**config.mk**
```make
export PLATFORM = asap7
export DESIGN_NAME = overture_io_bridge
export DESIGN_NICKNAME = d
export VERILOG_FILES = /design/src/rtl/overture_io_pkg.sv /design/src/rtl/overture_io_fifo.sv /design/src/rtl/overture_io_bridge.sv
export SDC_FILE = /design/constraint.sdc
export NUM_CORES = 1
export LEC_CHECK = 0
export BUFFER_PORTS_ARGS = -buffer_cell BUFx4_ASAP7_75t_R
export CORE_MARGIN = 1.5
export CORE_UTILIZATION = 50
export CORNER = TC
export CTS_BUF_LIST = BUFx4_ASAP7_75t_R BUFx8_ASAP7_75t_R BUFx16f_ASAP7_75t_R
export DETAILED_ROUTE_END_ITERATION = 16
export MAX_ROUTING_LAYER = M5
export PLACE_DENSITY = 0.75
export SYNTH_ARGS = -nofsm -noshare
export SYNTH_HDL_FRONTEND = slang
export SYNTH_SLANG_ARGS = --single-unit
```
**constraint.sdc**
```tcl
# times in ps, capacitances in fF
create_clock -name clk -period 428 [get_ports clk]
set_clock_uncertainty 20 [all_clocks]
set_input_delay 42.8 -clock clk [delete_from_list [all_inputs] [get_ports clk]]
set_output_delay 42.8 -clock clk [all_outputs]
set_load 5 [all_outputs]
```
**src/rtl/overture_io_pkg.sv**
```systemverilog
// rtl/overture_io_pkg.sv - shared widths, default depths and serve-FSM states for the OVERTURE I/O bridge
package overture_io_pkg;

  localparam int OVERTURE_BYTE_W   = 8;
  localparam int OVERTURE_RX_DEPTH = 16;
  localparam int OVERTURE_TX_DEPTH = 16;
  localparam logic [15:0] OVERTURE_CNT_MAX = 16'hFFFF;

  typedef enum logic {
    IDLE,
    HOLD
  } serve_state_t;

  function automatic logic [15:0] sat_inc16(input logic [15:0] v);
    return (v == OVERTURE_CNT_MAX) ? v : v + 16'd1;
  endfunction

endpackage

```
**src/rtl/overture_io_fifo.sv**
```systemverilog
// rtl/overture_io_fifo.sv - synchronous first-word-fall-through FIFO used for both bridge directions
module overture_io_fifo
  import overture_io_pkg::*;
#(
  parameter int DEPTH = 16,
  parameter int WIDTH = OVERTURE_BYTE_W
) (
  input  logic             clk,
  input  logic             rst,
  input  logic             push,
  input  logic [WIDTH-1:0] push_data,
  input  logic             pop,
  output logic [WIDTH-1:0] pop_data,
  output logic             full,
  output logic             empty
);

  localparam int ADDR_W = $clog2(DEPTH);
  localparam logic [ADDR_W:0] PTR_ONE = (ADDR_W + 1)'(1);

  logic [WIDTH-1:0] mem [DEPTH];
  logic [ADDR_W:0]  wr_ptr;
  logic [ADDR_W:0]  rd_ptr;
  logic             do_push;
  logic             do_pop;

  assign empty = (wr_ptr == rd_ptr);
  assign full  = (wr_ptr[ADDR_W] != rd_ptr[ADDR_W]) &&
                 (wr_ptr[ADDR_W-1:0] == rd_ptr[ADDR_W-1:0]);

  // A pop in the same cycle frees the slot a push into a full FIFO needs.
  assign do_pop  = pop && !empty;
  assign do_push = push && (!full || do_pop);

  assign pop_data = empty ? '0 : mem[rd_ptr[ADDR_W-1:0]];

  always_ff @(posedge clk) begin
    if (rst) begin
      wr_ptr <= '0;
      rd_ptr <= '0;
    end else begin
      if (do_push) wr_ptr <= wr_ptr + PTR_ONE;
      if (do_pop)  rd_ptr <= rd_ptr + PTR_ONE;
    end
  end

  always_ff @(posedge clk) begin
    if (do_push) mem[wr_ptr[ADDR_W-1:0]] <= push_data;
  end

endmodule

```
**src/rtl/overture_io_bridge.sv**
```systemverilog
// rtl/overture_io_bridge.sv - OVERTURE core I/O port endpoint; event counters built only with OVERTURE_IO_STATS_EN
module overture_io_bridge
  import overture_io_pkg::*;
#(
  parameter int RX_DEPTH = OVERTURE_RX_DEPTH,
  parameter int TX_DEPTH = OVERTURE_TX_DEPTH,
  parameter logic [OVERTURE_BYTE_W-1:0] UNDERFLOW_BYTE = 8'h00
) (
  input  logic                       clk,
  input  logic                       rst,
  input  logic                       arch_input_enable,
  output logic [OVERTURE_BYTE_W-1:0] arch_input_value,
  input  logic                       arch_output_enable,
  input  logic [OVERTURE_BYTE_W-1:0] arch_output_value,
  input  logic                       rx_valid,
  input  logic [OVERTURE_BYTE_W-1:0] rx_data,
  output logic                       rx_ready,
  output logic                       tx_valid,
  output logic [OVERTURE_BYTE_W-1:0] tx_data,
  input  logic                       tx_ready,
  output logic                       rx_underflow,
  output logic                       tx_overflow,
  output logic [15:0]                rx_underflow_cnt,
  output logic [15:0]                tx_drop_cnt
);

  serve_state_t               state;
  logic                       en_q;
  logic                       rx_pop;
  logic                       rx_full;
  logic                       rx_empty;
  logic [OVERTURE_BYTE_W-1:0] rx_head;
  logic                       rx_uf_evt;
  logic                       tx_pop;
  logic                       tx_full;
  logic                       tx_empty;
  logic                       tx_drop_evt;

  assign rx_pop    = (state == IDLE) && arch_input_enable && !en_q;
  assign rx_uf_evt = rx_pop && rx_empty;

  // rx_ready reflects occupancy only; a byte offered while full is still taken
  // when the core pops in that same cycle, keeping the FIFO full.
  assign rx_ready = !rx_full;

  overture_io_fifo #(
    .DEPTH (RX_DEPTH),
    .WIDTH (OVERTURE_BYTE_W)
  ) u_rx_fifo (
    .clk       (clk),
    .rst       (rst),
    .push      (rx_valid),
    .push_data (rx_data),
    .pop       (rx_pop),
    .pop_data  (rx_head),
    .full      (rx_full),
    .empty     (rx_empty)
  );

  assign tx_valid    = !tx_empty;
  assign tx_pop      = tx_valid && tx_ready;
  assign tx_drop_evt = arch_output_enable && tx_full && !tx_pop;

  overture_io_fifo #(
    .DEPTH (TX_DEPTH),
    .WIDTH (OVERTURE_BYTE_W)
  ) u_tx_fifo (
    .clk       (clk),
    .rst       (rst),
    .push      (arch_output_enable),
    .push_data (arch_output_value),
    .pop       (tx_pop),
    .pop_data  (tx_data),
    .full      (tx_full),
    .empty     (tx_empty)
  );

  always_ff @(posedge clk) begin
    if (rst) begin
      state            <= IDLE;
      en_q             <= 1'b0;
      arch_input_value <= '0;
      rx_underflow     <= 1'b0;
    end else begin
      en_q <= arch_input_enable;
      case (state)
        IDLE: begin
          if (rx_pop) begin
            arch_input_value <= rx_empty ? UNDERFLOW_BYTE : rx_head;
            state            <= HOLD;
          end else begin
            arch_input_value <= '0;
          end
        end
        HOLD: begin
          if (!arch_input_enable) begin
            arch_input_value <= '0;
            state            <= IDLE;
          end
        end
        default: begin
          arch_input_value <= '0;
          state            <= IDLE;
        end
      endcase
      if (rx_uf_evt) rx_underflow <= 1'b1;
    end
  end

  always_ff @(posedge clk) begin
    if (rst)              tx_overflow <= 1'b0;
    else if (tx_drop_evt) tx_overflow <= 1'b1;
  end

`ifdef OVERTURE_IO_STATS_EN
  always_ff @(posedge clk) begin
    if (rst) begin
      rx_underflow_cnt <= '0;
      tx_drop_cnt      <= '0;
    end else begin
      if (rx_uf_evt)   rx_underflow_cnt <= sat_inc16(rx_underflow_cnt);
      if (tx_drop_evt) tx_drop_cnt      <= sat_inc16(tx_drop_cnt);
    end
  end
`else
  assign rx_underflow_cnt = '0;
  assign tx_drop_cnt      = '0;
`endif

endmodule

```
==> results of run 1 <==
-- final cells by class --
type	count	area, µm²
Clock buffer	65	10.4
Clock inverter	1	0.0583
Fill cell	2037	186
Inverter	195	8.60
Multi-Input combinational cell	1035	101
Sequential cell	296	86.4
Tap cell	150	4.37
Tie cell	32	1.40
Timing Repair Buffer	137	14.7
-- sequential cells by signal (all words and copies together) (netlist names), 5 cells and up, named ones only --
register / flops
arch_input_value: 8
u_tx_fifo.mem: 128
u_rx_fifo.rd_ptr: 5
u_tx_fifo.wr_ptr: 5
u_rx_fifo.mem: 128
u_tx_fifo.rd_ptr: 5
u_rx_fifo.wr_ptr: 5
-- stage by stage --
step           utilization  std cells  instance area (µm²)  total power [mW]  setup slack, ps
6_report             0.550       1911                  227              2.35            -18.6
5_1_grt              0.550       1911                  227              2.41            -32.9
4_1_cts              0.544       1895                  225              2.32            -21.2
3_5_place_dp         0.505       1773                  209              1.53             55.3
3_3_place_gp         0.505       1773                  209              1.53             59.6
2_1_floorplan            -       1715                  210              1.47              107
-- path summary, 6_finish.rpt --
kind | from | endpoint | slack [ps] | depth (start not counted)
max | flop | tx_data[0] | -19 | 7
min | rx_data[7] | u_rx_fifo.mem[9][7] | 6 | 5
max reg2reg | u_rx_fifo.rd_ptr[0] | u_rx_fifo.mem[12][7] | 39 | 7
min reg2reg | u_rx_fifo.mem[8][1] | u_rx_fifo.mem[8][1] | 46 | 2
-- where the power goes --
part	internal (mW)	switching (mW)	total, mW
Sequential	0.964	0.0618	1.03
Clock	0.463	0.300	0.763
Combinational	0.299	0.266	0.565
Total	1.73	0.628	2.35
-- repair_timing --
item                       4_1_cts  5_1_grt
hold buffers                    47        1
setup buffers                    4        8
pin swaps                        1       17
hold endpoints to repair       276        1
gates resized for setup         35       22
cloned                           5        7
setup endpoints to repair        9        9
-- per-layer routing --
metal | GRT usage | vias to the layer above | routed length [µm] | share of wire
M2 | 0.242 | 7992 | 1770 | 0.39
M4 | 0.0198 | 118 | 536 | 0.12
M3 | 0.182 | 994 | 2130 | 0.47
M1 | - | 5694 | - | -
M5 | 0.0215 | 0 | 113 | 0.025
M7 | - | - | 0 | 0
M6 | - | 0 | 0 | 0
-- worst max-delay path: cells and delay by family, from the launching register on --
family | cells | cell delay [ps]
AO/OA/AOI/OAI | 2 | 58
AND/OR/NAND/NOR | 2 | 55
buffers and inverters | 3 | 76
flip-flops | 1 | 87
-- kinds of logic (layout without fill, tap and decap cells) --
family / count (synthesis) / after routing / share of synthesized area
flip-flops: 296 / 296 / 0.414
AO/OA/AOI/OAI: 446 / 446 / 0.222
other: 1 / 32 / 0.000210
buffers and inverters: 352 / 398 / 0.100
AND/OR/NAND/NOR: 562 / 562 / 0.243
XOR/XNOR: 27 / 27 / 0.0209
-- cells in the final DEF, fill, tap and decap left out, drive strengths merged, types with 5 or more instances in the layout --
master    n
DFFHQN  296
NAND2   246
BUF     202
INV     196
AND3    192
AO21    191
OA21    116
OA211   100
OR3      37
TIELO    32
AND2     24
NOR2     24
AO32     22
OR4      20
XNOR2    15
XOR2     12
AO211     8
AND4      6
AOI21     5
OR5       5
==> results.txt, run 1 <==
outcome - complete, but fails checks
violated checks - negative setup slack
f_max - 2240 MHz
most used cell along the critical path - BUFx6f
required time of the worst setup path - 365 ps
CTS Sinks - 296
Final Cycle Share - 1.04
Worst EP arrival - 384 ps
count leader, synth - DFFHQNx1
Root Driver - BUFx4
nature of the critical path startpoint - flop
worst path cell trace - BUFx12f > BUFx6f > OA211x2 > OR3x1 > AND3x1 > OA21x2 > BUFx6f
clk buf depth - 3
first-pass GRT wire length - 6.92 mm
synthesized cell area - 209 µm²
largest cells by area after synthesis - DFFHQNx1 41%, NAND2x1 9.9%, AND3x1 8.0%
worst skew pair latency - 102 ps
post-synth top area cell - DFFHQNx1
Initial Utilization - 0.505
Die Span Y - 23.4 µm
Setup TNS - -138 ps
WL per Instance - 2.38 µm
slowest stage delay, CP - 87 ps
max_cap viols - 0
power density over cell area - 10400 mW/mm²
Syn Inst Count - 1684
Hold Violations, Final - 0
Final setup viols - 8
CTS clk-pin slew, worst paths - 15 ps
via density per instance - 7.74
yosys warns - 1
Worst path slowest cell - DFFHQNx3
TritonCTS buffer count - 38
# H-tree levels - 2
FF+latch count, synth - 296
Hold Crit Class - in -> reg
Std-Cell Rows - 75
RSZ-0062 raised after global routing - yes
die width - 23.4 µm
Initial DRT Pass Iterations - 4
vias in the first global route - 13000
largest fanout on the critical path - 9
area share of the largest cell type after synthesis - 0.414
CP Class - reg -> out
ys flop type - DFFHQNx1
I/O pin count - 74
DIE AREA - 549 µm²
asr flop ratio synth - 0
Commonest cells post-synth - 296 x DFFHQNx1, 236 x NAND2x1, 194 x INVx1
share of cells above drive strength 1 - 0.306
Iter 0 DRT Violations - 414
diode count - 0
placer congestion estimate - 0.627
Post-Syn Area per Cell - 0.124 µm²
worst setup margin - -18.6 ps
DR vias - 14800
Core Region - 413 µm²
Slew headroom - 0.492
register area share after synthesis - 0.414
worst hold slack - 6.12 ps
CP Capture Type - output port
Area growth syn-to-layout - 9.00%
# DRC - 0
I/O Buffers - 41
final-report max-slew violation count - 0
largest net degree at the start of global routing - 78
total global routing overflow - 0
maximum vdd drop - 4.12 mV
count of cell types in the netlist - 37
clock period minus worst slack - 447 ps
Final #Nets - 1757
Total Routing Usage GR - 0.124
CTS tree - built
final WL - 4.56 mm
ANT nets after route - 0
hpwl dp - 2.82 mm
Slew @ Worst Pin - 163 ps
Leak - 218 nW
(Power assumes the default switching activity.)
==> run 2, diff against run 1 <==
- CELL_PAD_IN_SITES_DETAIL_PLACEMENT: unset -> 1
- CELL_PAD_IN_SITES_GLOBAL_PLACEMENT: unset -> 1
- CORE_UTILIZATION: 50 -> 49
- PLACE_DENSITY: 0.75 -> 0.88
==> run 2 against run 1 <==
  * The flow still finishes with violations (negative setup slack)
  * Power is 1.7% lower
  * Clock power is 3.4% lower
  * Hold slack better by 1.4 ps
  * Combinational power is 2% lower
  * Final area is 1.1% lower
  * Highest routed layer unchanged
  * Sequential share of layout area is 0.40 points higher
  * Utilization is 1.0 points lower
  * Wire length is 6.4% higher
  * Sequential power hardly changed
  * Non-clock buffer count is 22 lower
==> results.txt, run 2 (synthesis gave the netlist of run 1 again) <==
Hold Crit Class - in -> reg
first-pass GRT wire length - 7.47 mm
Final Cycle Share - 1.04
die width - 23.6 µm
final WL - 4.85 mm
hpwl dp - 3.04 mm
M4 wire length - 516 µm
DIE AREA - 559 µm²
Initial DRT Pass Iterations - 4
maximum vdd drop - 4.15 mV
Hold Path Depth - 5
Final #Nets - 1735
ANT nets after route - 0
Die Span Y - 23.6 µm
vias in the first global route - 13800
# H-tree levels - 2
Leak - 213 nW
required time of the worst setup path - 365 ps
WL per Instance - 2.57 µm
CP Class - reg -> out
via density per instance - 7.84
nature of the critical path startpoint - flop
I/O pin count - 74
Core Region - 417 µm²
outcome - complete, but fails checks
Std-Cell Rows - 75
CP Capture Type - output port
Routed M2 length - 1.85 mm
DR WL M3 - 2.37 mm
commonest non-fill, non-tap cell in the layout - DFFHQNx1
CTS clk-pin slew, worst paths - 15 ps
Final setup viols - 8
total global routing overflow - 0
Worst R2R End - u_tx_fifo.mem[11][1]
Area growth syn-to-layout - 7.82%
Slew headroom - 0.480
max_cap viols - 0
Slew @ Worst Pin - 166 ps
overall power - 2.31 mW
violated checks - negative setup slack
power density over cell area - 10300 mW/mm²
Root Driver - BUFx4
share of cells above drive strength 1 - 0.296
Critical R2R Launch - u_tx_fifo.wr_ptr[2]
Iter 0 DRT Violations - 330
RSZ-0062 raised after global routing - yes
Cells after DPL - 1767
non-filler cells, final - 1889
Worst Hold End - u_rx_fifo.mem[5][3]
reg2reg path depth - 7
worst hold slack - 7.53 ps
# fillers - 2829
Total Routing Usage GR - 0.134
largest fanout on the critical path - 8
final-report max-slew violation count - 0
commonest non-fill, non-tap cells in the layout - 292 x DFFHQNx1, 234 x NAND2x1, 192 x AND3x1
TritonCTS buffer count - 38
diode count - 0
Hold Violations, Final - 0
CTS Sinks - 296
reg2reg setup slack - 34 ps
hold_sp - rx_data[3]
clock period minus worst slack - 447 ps
largest net degree at the start of global routing - 78
worst setup margin - -18.6 ps
f_max - 2240 MHz
clk buf depth - 3
placer congestion estimate - 0.616
CTS tree - built
DR vias - 14800
Initial Utilization - 0.501
# DRC - 0
worst skew pair latency - 102 ps
Worst EP arrival - 384 ps
I/O Buffers - 41
## run 2: changes by cell type in the layout (fill, tap and decap cells not counted), sizes merged
| cell | change |
|---|---|
| BUF | -26 |
| INV | +4 |
## run 2: metal layers
| metal | GRT usage | vias to the layer above | share of wire |
|---|---|---|---|
| M7 | - | - | 0 |
| M6 | - | 0 | 0 |
| M5 | 0.0189 | 0 | 0.023 |
| M4 | 0.0254 | 95 | 0.11 |
| M3 | 0.211 | 886 | 0.49 |
| M2 | 0.242 | 8173 | 0.38 |
| M1 | - | 5649 | - |
## run 2: worst max-delay path by stage
stage                                    from              endpoint  slack, ps  depth (start not counted)
after CTS                                flop            tx_data[6]        -20                          8
after detailed placement  u_tx_fifo.wr_ptr[2]  u_tx_fifo.mem[11][1]         58                          6
final                                    flop            tx_data[4]        -19                          8
after global routing                     flop            tx_data[0]        -32                          8
after global placement                   flop            tx_data[6]         57                          6
after floorplan           u_rx_fifo.rd_ptr[0]   u_rx_fifo.mem[1][0]        107                          7
## run 2: what timing repair did
action                                  in CTS  in global routing
pin swaps                                    7                  4
setup buffers                                3                  0
hold buffers                                46                  0
endpoints found under the setup margin       9                  8
endpoints found under the hold margin      276                  0
gates cloned                                 7                  0
resized for setup                           28                  0
## run 2: through the flow
| step | area [µm²] | util | setup slack [ps] | setup TNS, ps |
|---|---|---|---|---|
| after CTS | 225 | 0.540 | -19.8 | -146 |
| final | 225 | 0.540 | -18.6 | -142 |
| after global placement | 209 | 0.501 | 56.8 | 0 |
| after floorplan | 210 | - | 107 | 0 |
| after detailed placement | 209 | 0.501 | 57.7 | 0 |
| after global routing | 225 | 0.540 | -31.6 | -243 |
## run 2: layout make-up
type / instances / area [µm²] / area share
Clock buffer: 61 / 9.72 / 0.0432
Clock inverter: 5 / 0.365 / 0.00162
Inverter: 195 / 8.60 / 0.0382
Multi-Input combinational cell: 1035 / 101 / 0.451
Sequential cell: 296 / 86.4 / 0.384
Tap cell: 150 / 4.37 / 0.0194
Tie cell: 32 / 1.40 / 0.00622
Timing Repair Buffer: 115 / 12.6 / 0.0562
## run 2: critical path: stages, from the launching register on
cell      delay [ps]
DFFHQNx3          72
BUFx12f           27
BUFx12f           22
BUFx10            25
OA211x2           34
OR3x1             31
AND3x1            19
OA21x2            25
BUFx6f            20
## run 2: power by group
group / total [mW] / leakage [nW] / switching [mW] / internal [mW]
logic: 0.553 / 133 / 0.268 / 0.285
registers: 1.02 / 66.3 / 0.0599 / 0.964
clock network: 0.737 / 13.5 / 0.302 / 0.435
==> run 3, diff against run 2 <==
- ABC_AREA: unset -> 1
- CORE_UTILIZATION: 49 -> 50
==> run 3 against run 2 <==
  * The flow finishes with violations (max-slew violations, negative setup slack)
  * Via count rose by 23%
  * Critical path depth fell by 1
  * Global-route usage barely moved
  * Synthesized area rose by 29%
  * Utilization fell by 1.3 points
  * Flip-flop and latch count did not move
  * Combinational power fell by 3%
  * Die area rose by 23%
  * Clock power fell by 16%
  * Count of clock-buffer cells in the layout fell by 36
  * Largest cell class unchanged
  * Largest power group unchanged
==> results.txt, run 3 <==
outcome - complete, but fails checks
largest cells by area after synthesis - DFFHQNx1 32%, NAND3x1 15%, OAI21x1 15%
power density over cell area - 7640 mW/mm²
Routed M2 length - 2.34 mm
clk buf depth - 3
final-report max-slew violation count - 28
WL per Instance - 2.60 µm
Root Driver - BUFx8
Worst path slowest cell - DFFHQNx1
CTS tree - built
reg2reg setup slack - -13 ps
largest fanout on the critical path - 83
Total Routing Usage GR - 0.134
yosys warns - 1
first-pass GRT wire length - 9.32 mm
Finished Core Util - 0.527
Hold Violations, Final - 0
slowest stage delay, CP - 90 ps
Hold Path Depth - 4
reg2reg path depth - 7
TritonCTS buffer count - 18
most used cell along the critical path - NAND2x1
post-synth top area cell - DFFHQNx1
Worst R2R End - u_rx_fifo.mem[11][3]
CP Class - reg -> reg
highest routed metal layer - M5
max_cap viols - 0
# H-tree levels - 1
share of cells above drive strength 1 - 0.127
I/O Buffers - 41
worst setup margin - -12.6 ps
M4 wire length - 549 µm
diode count - 0
hold_sp - arch_output_value[7]
Initial DRT Pass Iterations - 4
asr flop ratio synth - 0
Worst EP arrival - 500 ps
Slew headroom - -0.0578
RSZ-0062 raised after global routing - yes
worst path cell trace - XNOR2x1 > NAND2x1 > NOR3x1 > AOI21x1 > BUFx24 > NAND3x1 > NAND2x1
Commonest cells post-synth - 347 x OAI21x1, 321 x INVx1, 296 x DFFHQNx1
CP delay by family, top - simple AND/OR/NAND/NOR gates
commonest non-fill, non-tap cell in the layout - OAI21x1
Std-Cell Rows - 85
Final #Nets - 2168
Cells after DPL - 2259
Critical R2R Launch - u_rx_fifo.wr_ptr[2]
CP bufs+invs - 1
CTS clk-pin slew, worst paths - 25 ps
non-filler cells, final - 2328
Final setup viols - 30
FF+latch count, synth - 296
CP Capture Type - flop
area share of the largest cell type after synthesis - 0.320
DIE AREA - 689 µm²
largest net degree at the start of global routing - 84
Area growth syn-to-layout - 3.91%
# DRC - 0
Slew @ Worst Pin - 338 ps
Final Cycle Share - 1.03
Critical Path Stages - 7
Initial Utilization - 0.507
Post-Syn Area per Cell - 0.124 µm²
via density per instance - 7.82
Leak - 242 nW
vias in the first global route - 17400
overall power - 2.14 mW
I/O pin count - 74
count leader, synth - OAI21x1
placer congestion estimate - 0.591
Worst Hold End - u_tx_fifo.mem[10][7]
DR WL M3 - 3.07 mm
DR vias - 18200
CTS Sinks - 296
violated checks - max-slew violations, negative setup slack
Core Region - 533 µm²
hpwl dp - 3.82 mm
final WL - 6.06 mm
worst skew pair latency - 89 ps
ANT nets after route - 0
nature of the critical path startpoint - flop
ys flop type - DFFHQNx1
Iter 0 DRT Violations - 317
Syn Inst Count - 2178
Die Span Y - 26.2 µm
total global routing overflow - 0
maximum vdd drop - 3.05 mV
commonest non-fill, non-tap cells in the layout - 347 x OAI21x1, 313 x INVx1, 289 x DFFHQNx1
Hold Crit Class - in -> reg
synthesized cell area - 270 µm²
die width - 26.2 µm
required time of the worst setup path - 487 ps
f_max - 2270 MHz
clock period minus worst slack - 441 ps
register area share after synthesis - 0.320
count of cell types in the netlist - 26
-- run 3: cell types whose count changed in the layout (fill, tap and decap cells not counted), sizes merged, moves of 28 or more --
cell and change:
AND2 +31, NAND3 +255, OAI21 +344, AND3 -173, NOR2 +47, OR3 -28, OA21 -107, NAND2 +41
OA211 -100, INV +128, AOI21 +76
-- run 3: cell families after synthesis --
| family | synth area share |
|---|---|
| other | 0.000162 |
| AND/OR/NAND/NOR | 0.298 |
| AO/OA/AOI/OAI | 0.253 |
| buffers and inverters | 0.116 |
| XOR/XNOR | 0.0139 |
| flip-flops | 0.320 |
-- run 3: power breakdown --
group	total (mW)	internal (mW)	switching, mW	leakage, nW
logic	0.539	0.204	0.335	166
clock network	0.618	0.315	0.303	10.3
registers	0.987	0.944	0.0433	66.0
total	2.14	1.46	0.681	242
-- run 3: worst max-delay path by stage --
stage / from / to / slack [ps]
after global placement: u_tx_fifo.wr_ptr[2] / u_tx_fifo.mem[1][4] / 68
after detailed placement: u_tx_fifo.wr_ptr[2] / u_tx_fifo.mem[11][6] / 60
after CTS: flop / tx_data[1] / 0.5
final: u_rx_fifo.wr_ptr[2] / u_rx_fifo.mem[11][3] / -13
after global routing: flop / tx_data[1] / -4
after floorplan: u_tx_fifo.wr_ptr[0] / u_tx_fifo.wr_ptr[1] / 109
-- run 3: final cells by class --
cell class / instances / area, µm²
fillers: 3537 / 252
clock inverters: 7 / 0.539
inverters: 321 / 14.2
tie cells: 32 / 1.40
repair buffers: 135 / 14.4
multi-input cells: 1342 / 152
clock buffers: 25 / 6.34
flip-flops and latches: 296 / 86.4
well taps: 170 / 4.96
-- run 3: repair_timing --
item,CTS,global route
pin swaps,1,2
setup buffers,3,6
resized for setup,10,22
hold buffers,28,0
endpoints found under the hold margin,220,0
endpoints found under the setup margin,7,19
-- run 3: metrics by stage --
stage	hold slack (ps)	setup TNS (ps)	worst slack (ps)	cell area [µm²]
after detailed placement	42.7	0	59.8	270
after global placement	40.9	0	68.0	270
final	3.89	-198	-12.6	281
after global routing	5.32	-4.85	-3.81	281
after floorplan	22.4	0	109	271
after CTS	3.88	0	0.528	279
-- run 3: worst reg2reg max path, stage delays in order, from the launching register on --
cell      delay [ps]
DFFHQNx1          90
XNOR2x1           39
NAND2x1           22
NOR3x1            17
AOI21x1           22
BUFx24            39
NAND3x1          167
NAND2x1           16
-- run 3: metal layers --
layer | global-route usage | up-vias
M1 | - | 6823
M7 | - | -
M5 | 0.0134 | 0
M2 | 0.251 | 10400
M3 | 0.218 | 913
M6 | - | 0
M4 | 0.0140 | 84
